File: config.mk
export PLATFORM = asap7
export DESIGN_NAME = f_fetch_unit
export DESIGN_NICKNAME = d
export VERILOG_FILES = /design/src/rtl/f_fetch_unit_pkg.sv /design/src/rtl/f_fetch_unit_fd_pipe_reg.sv /design/src/rtl/f_fetch_unit.sv
export SDC_FILE = /design/constraint.sdc
export NUM_CORES = 1
export LEC_CHECK = 0
export BUFFER_PORTS_ARGS = -buffer_cell BUFx4_ASAP7_75t_R
export CORE_MARGIN = 1
export CORE_UTILIZATION = 61
export CORNER = TC
export DETAILED_ROUTE_END_ITERATION = 7
export PLACE_DENSITY_LB_ADDON = 0.2
export SLEW_MARGIN = 25
export SYNTH_ARGS = -nofsm -noshare
export SYNTH_HDL_FRONTEND = slang
export SYNTH_SLANG_ARGS = --single-unit
File: constraint.sdc
# times in ps, capacitances in fF
create_clock -name clk -period 490 [get_ports clk]
set_clock_uncertainty 15 [all_clocks]
set_input_delay 73.5 -clock clk [delete_from_list [all_inputs] [get_ports clk]]
set_output_delay 73.5 -clock clk [all_outputs]
set_load 5 [all_outputs]
File: src/rtl/f_fetch_unit_pkg.sv
// Shared constants, FSM encoding and target alignment for the MIPS F-stage.
package f_fetch_unit_pkg;

    localparam logic [31:0] DEF_RESET_PC  = 32'h0000_3000;
    localparam logic [31:0] DEF_NOP_INSTR = 32'h0000_0000;

    typedef enum logic {
        S_FETCH = 1'b0,
        S_HOLD  = 1'b1
    } state_t;

    // Control-transfer targets are always word aligned.
    function automatic logic [31:0] align_target(input logic [31:0] target);
        return {target[31:2], 2'b00};
    endfunction

endpackage

File: src/rtl/f_fetch_unit_fd_pipe_reg.sv
// F/D pipeline register: loads a fetched word, inserts a bubble, or holds.
module fd_pipe_reg
    import f_fetch_unit_pkg::*;
#(
    parameter logic [31:0] RESET_PC  = DEF_RESET_PC,
    parameter logic [31:0] NOP_INSTR = DEF_NOP_INSTR
) (
    input  logic        clk,
    input  logic        reset,
    input  logic        load,
    input  logic        bubble,
    input  logic [31:0] pc,
    input  logic [31:0] instr,
    output logic [31:0] D_PC,
    output logic [31:0] D_instr,
    output logic        D_valid
);

    always_ff @(posedge clk) begin
        if (reset) begin
            D_PC    <= RESET_PC;
            D_instr <= NOP_INSTR;
            D_valid <= 1'b0;
        end else if (load) begin
            D_PC    <= pc;
            D_instr <= instr;
            D_valid <= 1'b1;
        end else if (bubble) begin
            D_PC    <= pc;
            D_instr <= NOP_INSTR;
            D_valid <= 1'b0;
        end
    end

endmodule

File: src/rtl/f_fetch_unit.sv
// MIPS F-stage: fetch PC, IM request/ready handshake, skid buffer for stalled
// responses and a latched redirect for branches whose delay slot is still in flight.
module f_fetch_unit
    import f_fetch_unit_pkg::*;
#(
    parameter logic [31:0] RESET_PC  = DEF_RESET_PC,
    parameter logic [31:0] NOP_INSTR = DEF_NOP_INSTR
) (
    input  logic        clk,
    input  logic        reset,
    input  logic        F_stall,
    input  logic        D_jump,
    input  logic [31:0] D_NPC_PCnext,
    output logic        i_req,
    output logic [31:0] i_addr,
    input  logic        i_ready,
    input  logic [31:0] i_rdata,
    output logic [31:0] F_PC,
    output logic [31:0] D_PC,
    output logic [31:0] D_instr,
    output logic        D_valid
);

    state_t      state;
    logic [31:0] skid_pc;
    logic [31:0] skid_instr;
    logic        redir_valid;
    logic [31:0] redir_pc;

    logic        adv;
    logic        fetch_done;
    logic        pc_adv;
    logic        take_jump;
    logic [31:0] npc;
    logic        fd_load;
    logic        fd_bubble;
    logic [31:0] fd_pc;
    logic [31:0] fd_instr;

    always_comb begin
        adv        = !F_stall;
        fetch_done = (state == S_FETCH) && i_ready;
        pc_adv     = adv && (fetch_done || (state == S_HOLD));
        take_jump  = D_jump && adv;

        // A branch leaving D wins; otherwise a redirect parked while the
        // delay slot was pending; otherwise sequential.
        if (take_jump) begin
            npc = align_target(D_NPC_PCnext);
        end else if (redir_valid) begin
            npc = redir_pc;
        end else begin
            npc = F_PC + 32'd4;
        end

        fd_load   = pc_adv;
        fd_bubble = adv && (state == S_FETCH) && !i_ready;
        fd_pc     = (state == S_HOLD) ? skid_pc    : F_PC;
        fd_instr  = (state == S_HOLD) ? skid_instr : i_rdata;
    end

    always_ff @(posedge clk) begin
        if (reset) begin
            state       <= S_FETCH;
            F_PC        <= RESET_PC;
            skid_pc     <= RESET_PC;
            skid_instr  <= NOP_INSTR;
            redir_valid <= 1'b0;
            redir_pc    <= RESET_PC;
        end else begin
            case (state)
                S_FETCH: begin
                    if (fetch_done && F_stall) begin
                        state      <= S_HOLD;
                        skid_pc    <= F_PC;
                        skid_instr <= i_rdata;
                    end
                end
                S_HOLD: begin
                    if (adv) begin
                        state <= S_FETCH;
                    end
                end
                default: state <= S_FETCH;
            endcase

            if (pc_adv) begin
                F_PC <= npc;
                if (!take_jump) begin
                    redir_valid <= 1'b0;
                end
            end else if (take_jump) begin
                // Delay slot not yet fetched: remember where to go after it.
                redir_valid <= 1'b1;
                redir_pc    <= align_target(D_NPC_PCnext);
            end
        end
    end

    assign i_req  = (state == S_FETCH);
    assign i_addr = F_PC;

    fd_pipe_reg #(
        .RESET_PC  (RESET_PC),
        .NOP_INSTR (NOP_INSTR)
    ) u_fd_pipe_reg (
        .clk     (clk),
        .reset   (reset),
        .load    (fd_load),
        .bubble  (fd_bubble),
        .pc      (fd_pc),
        .instr   (fd_instr),
        .D_PC    (D_PC),
        .D_instr (D_instr),
        .D_valid (D_valid)
    );

endmodule
==> results of run 1 <==
worst register-to-register path: stages (launching register included):
cell and delay, ps:
DFFHQNx1 62, OR5x1 71, OR4x1 64, OR3x1 47, OR4x1 50, XNOR2x1 25
OA211x2 32
power by group through the flow:
stage          registers, mW  clock network (mW)  logic, mW
2_1_floorplan          0.522                   0      0.173
3_3_place_gp           0.524                   0      0.226
3_5_place_dp           0.524                   0      0.227
4_1_cts                0.509               0.373      0.228
5_1_grt                0.509               0.386      0.238
6_report               0.509               0.371      0.228
stage by stage:
| step | utilization [%] | instances | instance area (um^2) | hold slack (ps) | setup WS, ps |
|---|---|---|---|---|---|
| finish | 72.46 | 1260 | 151.2 | 10.83 | 70.25 |
| CTS | 72.22 | 1258 | 150.7 | 1.001 | 77.68 |
| global placement | 69.65 | 1226 | 145.3 | 36.84 | 100.1 |
| floorplan | - | 1041 | 130.6 | 35.31 | 146.8 |
| detailed placement | 69.65 | 1226 | 145.3 | 37.14 | 101.6 |
| global route | 72.46 | 1260 | 151.2 | 5.536 | 55.96 |
sequential cells by signal, indices dropped and copies added, names as in the netlist:
| name | flops |
|---|---|
| F_PC | 30 |
| skid_instr | 32 |
| u_fd_pipe_reg.D_PC | 30 |
| redir_pc | 30 |
| u_fd_pipe_reg.D_instr | 32 |
| redir_valid | 1 |
| u_fd_pipe_reg.D_valid | 1 |
| skid_pc | 30 |
| state | 1 |
metal layers:
| metal | track usage [%] | share of wire [%] | vias to the layer above |
|---|---|---|---|
| M3 | 21.27 | 46 | 730 |
| M2 | 29.37 | 38 | 5234 |
| M4 | 4.150 | 13 | 123 |
| M7 | 0 | 0 | - |
| M5 | 2.680 | 2.8 | 0 |
| M6 | 0 | 0 | 0 |
| M1 | - | - | 3742 |
logic make-up (layout without fill, tap and decap cells):
logic type,after synthesis,after routing,share of synthesized area (%)
flip-flops,187,187,41.82
AND/OR/NAND/NOR,246,246,16.74
other,1,6,0.03354
AO/OA/AOI/OAI,353,353,29.44
buffers and inverters,239,352,10.70
XOR/XNOR,10,10,1.275
synth_stat cells, drive strengths merged:
master  number  area [um^2]
AND3        10       0.8748
XNOR2        9        1.502
NAND2      122        10.67
AOI221       2       0.4082
INV        119        5.205
AOI21        2       0.2333
OR5          3       0.3499
AO21       125        10.94
XOR2         1       0.1604
NOR2        39        3.412
AO31         2       0.4666
OA211      139        16.21
OA21        19        1.939
DFFHQN     187        54.53
OR4         10        1.021
BUF        120        8.748
OR3         12        1.050
NOR3         1       0.1604
OR2         10       0.8748
OAI21        6       0.6998
AO32        33        3.849
AO221       25        3.645
AND2        39        3.412
TIELO        1      0.04374
how the worst max path moves through the flow:
stage,endpoint,cells after the start
2_1_floorplan,F_PC[29],6
3_3_place_gp,skid_instr[9],6
3_5_place_dp,skid_instr[10],6
4_1_cts,i_req,2
5_1_grt,i_req,2
6_report,i_req,2
area by class of cell:
class                   count  share of cell area (%)
flip-flops and latches    187                   36.08
multi-input cells         609                   40.93
repair buffers            201                   13.76
well taps                 106                   2.045
clock buffers              23                   2.932
inverters                 119                   3.472
tie cells                   6                  0.1736
clock inverters             9                  0.6076
layout by cell type (no fill, tap or decap), drive strengths merged:
cell	synthesis	layout
BUF	120	224
DFFHQN	187	187
OA211	139	139
INV	119	128
AO21	125	125
NAND2	122	122
AND2	39	39
NOR2	39	39
AO32	33	33
AO221	25	25
OA21	19	19
OR3	12	12
AND3	10	10
OR2	10	10
OR4	10	10
XNOR2	9	9
OAI21	6	6
TIELO	1	6
OR5	3	3
AO31	2	2
AOI21	2	2
AOI221	2	2
NOR3	1	1
XOR2	1	1
==> results.md, run 1 <==
- Status: finished clean
- Gpl congestion: 0.5857
- Nets: 1210
- Sw frac: 28.34%
- Die Y: 16.62 um
- Worst r2r src: F_PC[6]
- Antenna viol nets, final: 0
- Detailed Place HPWL: 1805 um
- Pwr Total: 1.108 mW
- Drt via density: 7.801
- Hold Buf Count CTS: 0
- Setup Fix Bufs, Post-CTS: 0
- Area added between synthesis and finish: 15.93%
- Vias: 9829
- First-pass GRT wire length: 4284 um
- HP Class: primary input to flip-flop
- Post-synthesis instance area: 130.4 um^2
- Crit. End Element: output pin
- Critical R2R Capture: F_PC[29]
- Tmin final: 419.7 ps
- Fill cells: 1119
- Area of the multi-input gates: 61.88 um^2
- Worst R2R Path Depth: 6
- Comb pwr share: 20.6%
- # IOs: 199
- Total CTS buffers: 17
- Worst Setup SP: state
- Slew Limit Fails: 0
- Resized Gates After CTS: 0
- Yosys reg bits: 187
- PwrDens: 7326 nW/um^2
- Clock power share: 33.5%
- Psw: 0.3139 mW
- Crit-path cells: BUFx3 > BUFx4
- Core ar.: 208.6 um^2
- DR WL M4: 362 um
- WP data required: 402 ps
- CTS H-tree depth: 4
- I/O Buffers: 190
- Maxcap violations: 0
- Share of cells above drive strength 1: 39.08%
- Mapped Avg Cell Area: 0.1259 um^2
- Hold Fails Final Rpt: 0
- Sequential area share after synthesis: 41.82%
- Yosys synthesis warning count: 1
- Iter 0 DRT Violations: 356
- Finish-stage setup viols: 0
- Number of global-route vias before repair: 8595
- Initial Util: 62.50%
- RSZ-0062 raised after global routing: false
- Reg clk slew, reported paths: 20 ps
- M3 WL: 1252 um
- Routed WL: 2711 um
- WP data arrival: 331 ps
- Leak: 143.6 nW
- WS Path Type: flip-flop to output pin
- Kind of cell adding the most delay to the critical path: buffers and inverters
- Largest net degree at the start of global routing: 181
- CTS sink cnt: 187
- Fin Setup TNS: 0 ps
- Hold Crit Start: D_NPC_PCnext[20]
- Synth unique cells: 25
- Worst slew pin tran: 313.7 ps
- Slowest cell delay on critical path: 79 ps
- WL M2: 1018 um
- Seq pwr share: 45.9%
- Die Width: 16.62 um
- Max_slew headroom: 1.960%
- TritonCTS clock tree: done
- Crit path max fanout: 65
- Internal: 0.7935 mW
- Hold Path Depth: 2
- Overall routing resource usage: 11.69%
- R2R Setup Slk: 118 ps
- Row cnt: 53
- DRC errors left: 0
- Full die area: 276.3 um^2
- CP Buf/Inv Count: 2
- Worst setup SP type: flip-flop
- Mapped Cells: 1036
- Worst hold endpoint: redir_pc[20]
- DR WL/cell: 2.152 um
- Crit share post-route: 85.66%
- Worst IR Drop VDD: 0.003441 V
- First-pass DRT Iterations: 5
- Crit-path slowest cell: BUFx3
- Clk root buf: BUFx4
- Diode count: 0
- Longest Clk Path Bufs: 2
- Clock latency on the worst-skew pair: 86 ps
- Grt total ovfl: 0
- Max Fclk: 2.382 GHz
- Register area: 54.54 um^2
No activity file was read; power rests on OpenSTA's default activity.
==> run 2, diff against run 1 <==
CORE_UTILIZATION = 62   (was 61)
CTS_BUF_LIST = BUFx8_ASAP7_75t_R   (was unset)
==> results.md, run 2 (synthesis results as in run 1) <==
- Initial Util: 62.97%
- Pwr Total: 1.042 mW
- Worst slew pin tran: 293.6 ps
- DR WL/cell: 2.146 um
- Antenna viol nets, final: 0
- Setup Fix Bufs, Post-CTS: 0
- Slew Limit Fails: 0
- Placed Cells: 1226
- Number of global-route vias before repair: 8610
- Sw frac: 29.47%
- Top flop regs: skid_instr (32), u_fd_pipe_reg.D_instr (32)
- Most frequent cells in the layout: BUFx4, DFFHQNx1, OA211x2
- M4 GRT Util: 3.254%
- I/O Buffers: 190
- Drt via density: 7.759
- Worst Slack Setup Final: 53.90 ps
- Worst setup SP type: flip-flop
- Area added between synthesis and finish: 15.12%
- RSZ-0062 raised after global routing: false
- Grt total ovfl: 0
- Overall routing resource usage: 11.89%
- Max Fclk: 2.293 GHz
- Fin Setup TNS: 0 ps
- Diode count: 0
- Clk root buf: BUFx8
- Reg clk slew, reported paths: 20 ps
- # IOs: 199
- PwrDens: 6939 nW/um^2
- Design Area, Final: 150.1 um^2
- Comb pwr share: 21.9%
- Psw: 0.3069 mW
- Setup Slack @ Placement: 81.36 ps
- Die Width: 16.50 um
- Commonest non-fill, non-tap cell in the layout: BUFx4
- CTS H-tree depth: 4
- M3 GRT Util: 22.01%
- Internal: 0.7346 mW
- Resized Gates After CTS: 0
- Share of cells above drive strength 1: 38.80%
- Crit path max fanout: 122
- Die Y: 16.50 um
- Iter 0 DRT Violations: 398
- DRC errors left: 0
- Gpl congestion: 0.5790
- TritonCTS clock tree: done
- First-pass DRT Iterations: 4
- WP data required: 527 ps
- Detailed Place HPWL: 1806 um
- Crit share post-route: 89.00%
- DP Area: 145.4 um^2
- Seq pwr share: 48.7%
- Clock latency on the worst-skew pair: 65 ps
- Max_slew headroom: 8.259%
- WS Path Type: flip-flop to flip-flop
- Leak: 140.5 nW
- GRT M2 Usage: 29.72%
- Maxcap violations: 0
- Clock power share: 29.4%
- CTS sink cnt: 187
- WP data arrival: 473 ps
- Longest Clk Path Bufs: 2
- Nets: 1208
- Layout Cells excl Fill: 1258
- Finish-stage setup viols: 0
- Worst IR Drop VDD: 0.002576 V
- Util after Layout: 72.49%
- Status: finished clean
- Largest net degree at the start of global routing: 181
- HP Class: primary input to flip-flop
- Routed WL: 2700 um
- Tmin final: 436.1 ps
- Full die area: 272.3 um^2
- GR peak layer: M2
- Core ar.: 207.1 um^2
- Vias: 9761
- Hold Buf Count CTS: 0
- First-pass GRT wire length: 4191 um
- Crit. End Element: flip-flop
- Final hold slack: 25.53 ps
- Hold Fails Final Rpt: 0
- Row cnt: 53
- Total CTS buffers: 17
run 2: area by class of cell:
cell class / count / area [um^2]
multi-input combinational: 609 / 61.88
fill: 1114 / 56.98
sequential: 187 / 54.54
timing repair buffer: 199 / 20.35
inverter: 119 / 5.249
clock buffer: 18 / 3.149
tap: 106 / 3.091
clock inverter: 14 / 1.589
tie: 6 / 0.2624
run 2: metal layers:
metal	wire length, um	vias to the layer above
M1	-	3737
M2	1019	5121
M3	1231	764
M4	341	139
M5	109	0
M6	0	0
M7	0	-
run 2: worst paths after layout:
check,to,slack (ps),depth (start not counted),from
worst max-delay path,skid_instr[9],54,6,state
worst min-delay path,F_PC[19],26,2,reset
worst max register to register,skid_instr[9],54,6,state
worst min register to register,u_fd_pipe_reg.D_valid,37,1,u_fd_pipe_reg.D_valid
run 2: power groups by stage:
| stage | clock network (mW) | logic [mW] | registers, mW |
|---|---|---|---|
| finish | 0.306 | 0.228 | 0.507 |
| global route | 0.322 | 0.237 | 0.508 |
| CTS | 0.307 | 0.227 | 0.508 |
| detailed placement | 0 | 0.227 | 0.524 |
| global placement | 0 | 0.225 | 0.524 |
| floorplan | 0 | 0.173 | 0.522 |
run 2: critical path, stage by stage (launching register included):
cell and delay, ps:
DFFHQNx2 69, INVx2 12, BUFx3 66, OR3x1 53, BUFx10 34, NAND2x1 43
OA211x2 35
==> run 3, diff against run 2 <==
ABC_AREA = 1   (was unset)
SETUP_SLACK_MARGIN = 30.0   (was unset)
==> results.md, run 3 <==
- Sequential area share after synthesis: 39.26%
- Hold Path Depth: 3
- Most frequent cells in the layout: BUFx4, DFFHQNx1, NAND2x1
- Mapped Avg Cell Area: 0.1235 um^2
- Top flop regs: skid_instr (32), u_fd_pipe_reg.D_instr (32)
- # IOs: 199
- Fraction of registers with async set or reset after synthesis: 0%
- Worst setup SP type: flip-flop
- Register area: 54.57 um^2
- Full die area: 287.9 um^2
- Synth unique cells: 32
- Finish-stage setup viols: 0
- Total CTS buffers: 17
- Die Width: 16.97 um
- Die Y: 16.97 um
- Post-synth top area share: 39.26%
- Yosys reg bits: 187
- Worst r2r src: state
- TritonCTS clock tree: done
- First-pass GRT wire length: 4518 um
- WP data required: 402 ps
- Fill cells: 1184
- CP Buf/Inv Count: 2
- Yosys synthesis warning count: 1
- Slew Limit Fails: 0
- Worst IR Drop VDD: 0.002805 V
- Initial Util: 62.76%
- Area added between synthesis and finish: 13.96%
- Critical R2R Capture: F_PC[28]
- Placed Cells: 1314
- Hold Fails Final Rpt: 0
- CTS H-tree depth: 4
- Post-synthesis instance area: 138.9 um^2
- R2R Setup Slk: 152 ps
- Dominant cell type by area after synthesis: DFFHQNx1
- Iter 0 DRT Violations: 154
- Number of global-route vias before repair: 9261
- Overall routing resource usage: 12.05%
- Kind of cell adding the most delay to the critical path: buffers and inverters
- PwrDens: 6784 nW/um^2
- Fin Setup TNS: 0 ps
- Commonest non-fill, non-tap cell in the layout: BUFx4
- Worst Slack Setup Final: 89.54 ps
- Longest Clk Path Bufs: 2
- Crit-path slowest cell: DFFHQNx3
- Detailed Place HPWL: 1937 um
- Setup Fix Bufs, Post-CTS: 0
- Slowest cell delay on critical path: 78 ps
- Design Area, Final: 158.3 um^2
- Share of cells above drive strength 1: 32.04%
- Mapped Cells: 1125
- Gpl congestion: 0.5614
- Drt via density: 7.365
- Diode count: 0
- Hold Buf Count CTS: 0
- DR WL/cell: 2.116 um
- Synth cell count leaders: DFFHQNx1, NAND2x1, AO21x1
- Most frequent cell after synthesis: DFFHQNx1
- RSZ-0062 raised after global routing: false
- Row cnt: 55
- Clock latency on the worst-skew pair: 66 ps
- HP Class: primary input to flip-flop
- Crit-path cells: BUFx6f > BUFx4
- DRC errors left: 0
- Leak: 143.5 nW
- WP depth: 2
- Maxcap violations: 0
- Hold Crit Start: D_NPC_PCnext[4]
- Largest net degree at the start of global routing: 92
- Vias: 9913
- DP Area: 152.7 um^2
- Nets: 1292
- Reg clk slew, reported paths: 22 ps
- Max Fclk: 2.497 GHz
- Routed WL: 2848 um
- Crit. End Element: output pin
- Crit path max fanout: 91
- WS Path Type: flip-flop to output pin
- First-pass DRT Iterations: 4
- Grt total ovfl: 0
- Final hold slack: 20.87 ps
- Antenna viol nets, final: 0
- Core ar.: 221.3 um^2
- CTS sink cnt: 187
- Worst hold endpoint: redir_pc[4]
- WP data arrival: 312 ps
- Worst R2R Path Depth: 6
- Status: finished clean
- Setup Slack @ Placement: 81.74 ps
- Area of the multi-input gates: 67.75 um^2
- Max_slew headroom: 39.01%
- Clk root buf: BUFx8
- Resized Gates After CTS: 0
- Tmin final: 400.5 ps
- Worst slew pin tran: 195.2 ps
- Layout Cells excl Fill: 1346
- Crit share post-route: 81.73%
- Primary FF master, synth: DFFHQNx1
- I/O Buffers: 190
- Leading post-synthesis cells by cell area: DFFHQNx1, NAND2x1, AO21x1
run 3: worst max path at each step:
| stage | start | slack [ps] | to |
|---|---|---|---|
| after floorplan | state | 190 | skid_instr[14] |
| after global placement | D_jump | 85 | redir_pc[2] |
| after detailed placement | D_jump | 82 | redir_pc[2] |
| after CTS | state | 117 | i_req |
| after global routing | state | 74 | i_req |
| final | state | 90 | i_req |
run 3: through the flow:
| step | util [%] | power, mW |
|---|---|---|
| floorplan | - | 0.7142 |
| global placement | 68.98 | 0.7639 |
| detailed placement | 68.98 | 0.7662 |
| CTS | 71.52 | 1.076 |
| global route | 71.52 | 1.100 |
| finish | 71.52 | 1.074 |
run 3: power by group:
part | internal [mW] | switching, mW | leakage [nW]
clock network | 0.139 | 0.187 | 6.12
logic | 0.105 | 0.128 | 95.4
registers | 0.488 | 0.0277 | 42.0
run 3: final cells by class:
cell class                 instances  share of cell area (%)
multi-input combinational        671                   42.80
sequential                       187                   34.48
timing repair buffer             202                   13.02
inverter                         138                   3.951
tap                              110                   2.026
clock buffer                      17                   1.879
clock inverter                    15                   1.676
tie                                6                  0.1658
run 3: worst min-delay path, delay by kind of cell:
kind | cells | cell delay (ps)
AOI/OAI and AO/OA | 1 | 10
buffers and inverters | 2 | 33
run 3: cells by family (layout without fill, tap and decap cells):
family	Yosys count	count (layout)	share of synthesized area [%]
other cells	1	6	0.03149
buf+inv	266	372	11.93
flops	187	187	39.26
compound gates	407	407	30.90
simple gates	253	253	16.61
xor+xnor	11	11	1.270
run 3: routing by layer:
| metal | GRT usage (%) | part of all wire (%) | routed length (um) | vias to the layer above |
|---|---|---|---|---|
| M1 | - | - | - | 3891 |
| M2 | 28.92 | 38 | 1093 | 5255 |
| M3 | 23.04 | 47 | 1325 | 635 |
| M4 | 3.671 | 11 | 314 | 132 |
| M5 | 3.519 | 4.0 | 115 | 0 |
| M6 | 0 | 0 | 0 | 0 |
| M7 | 0 | 0 | 0 | - |
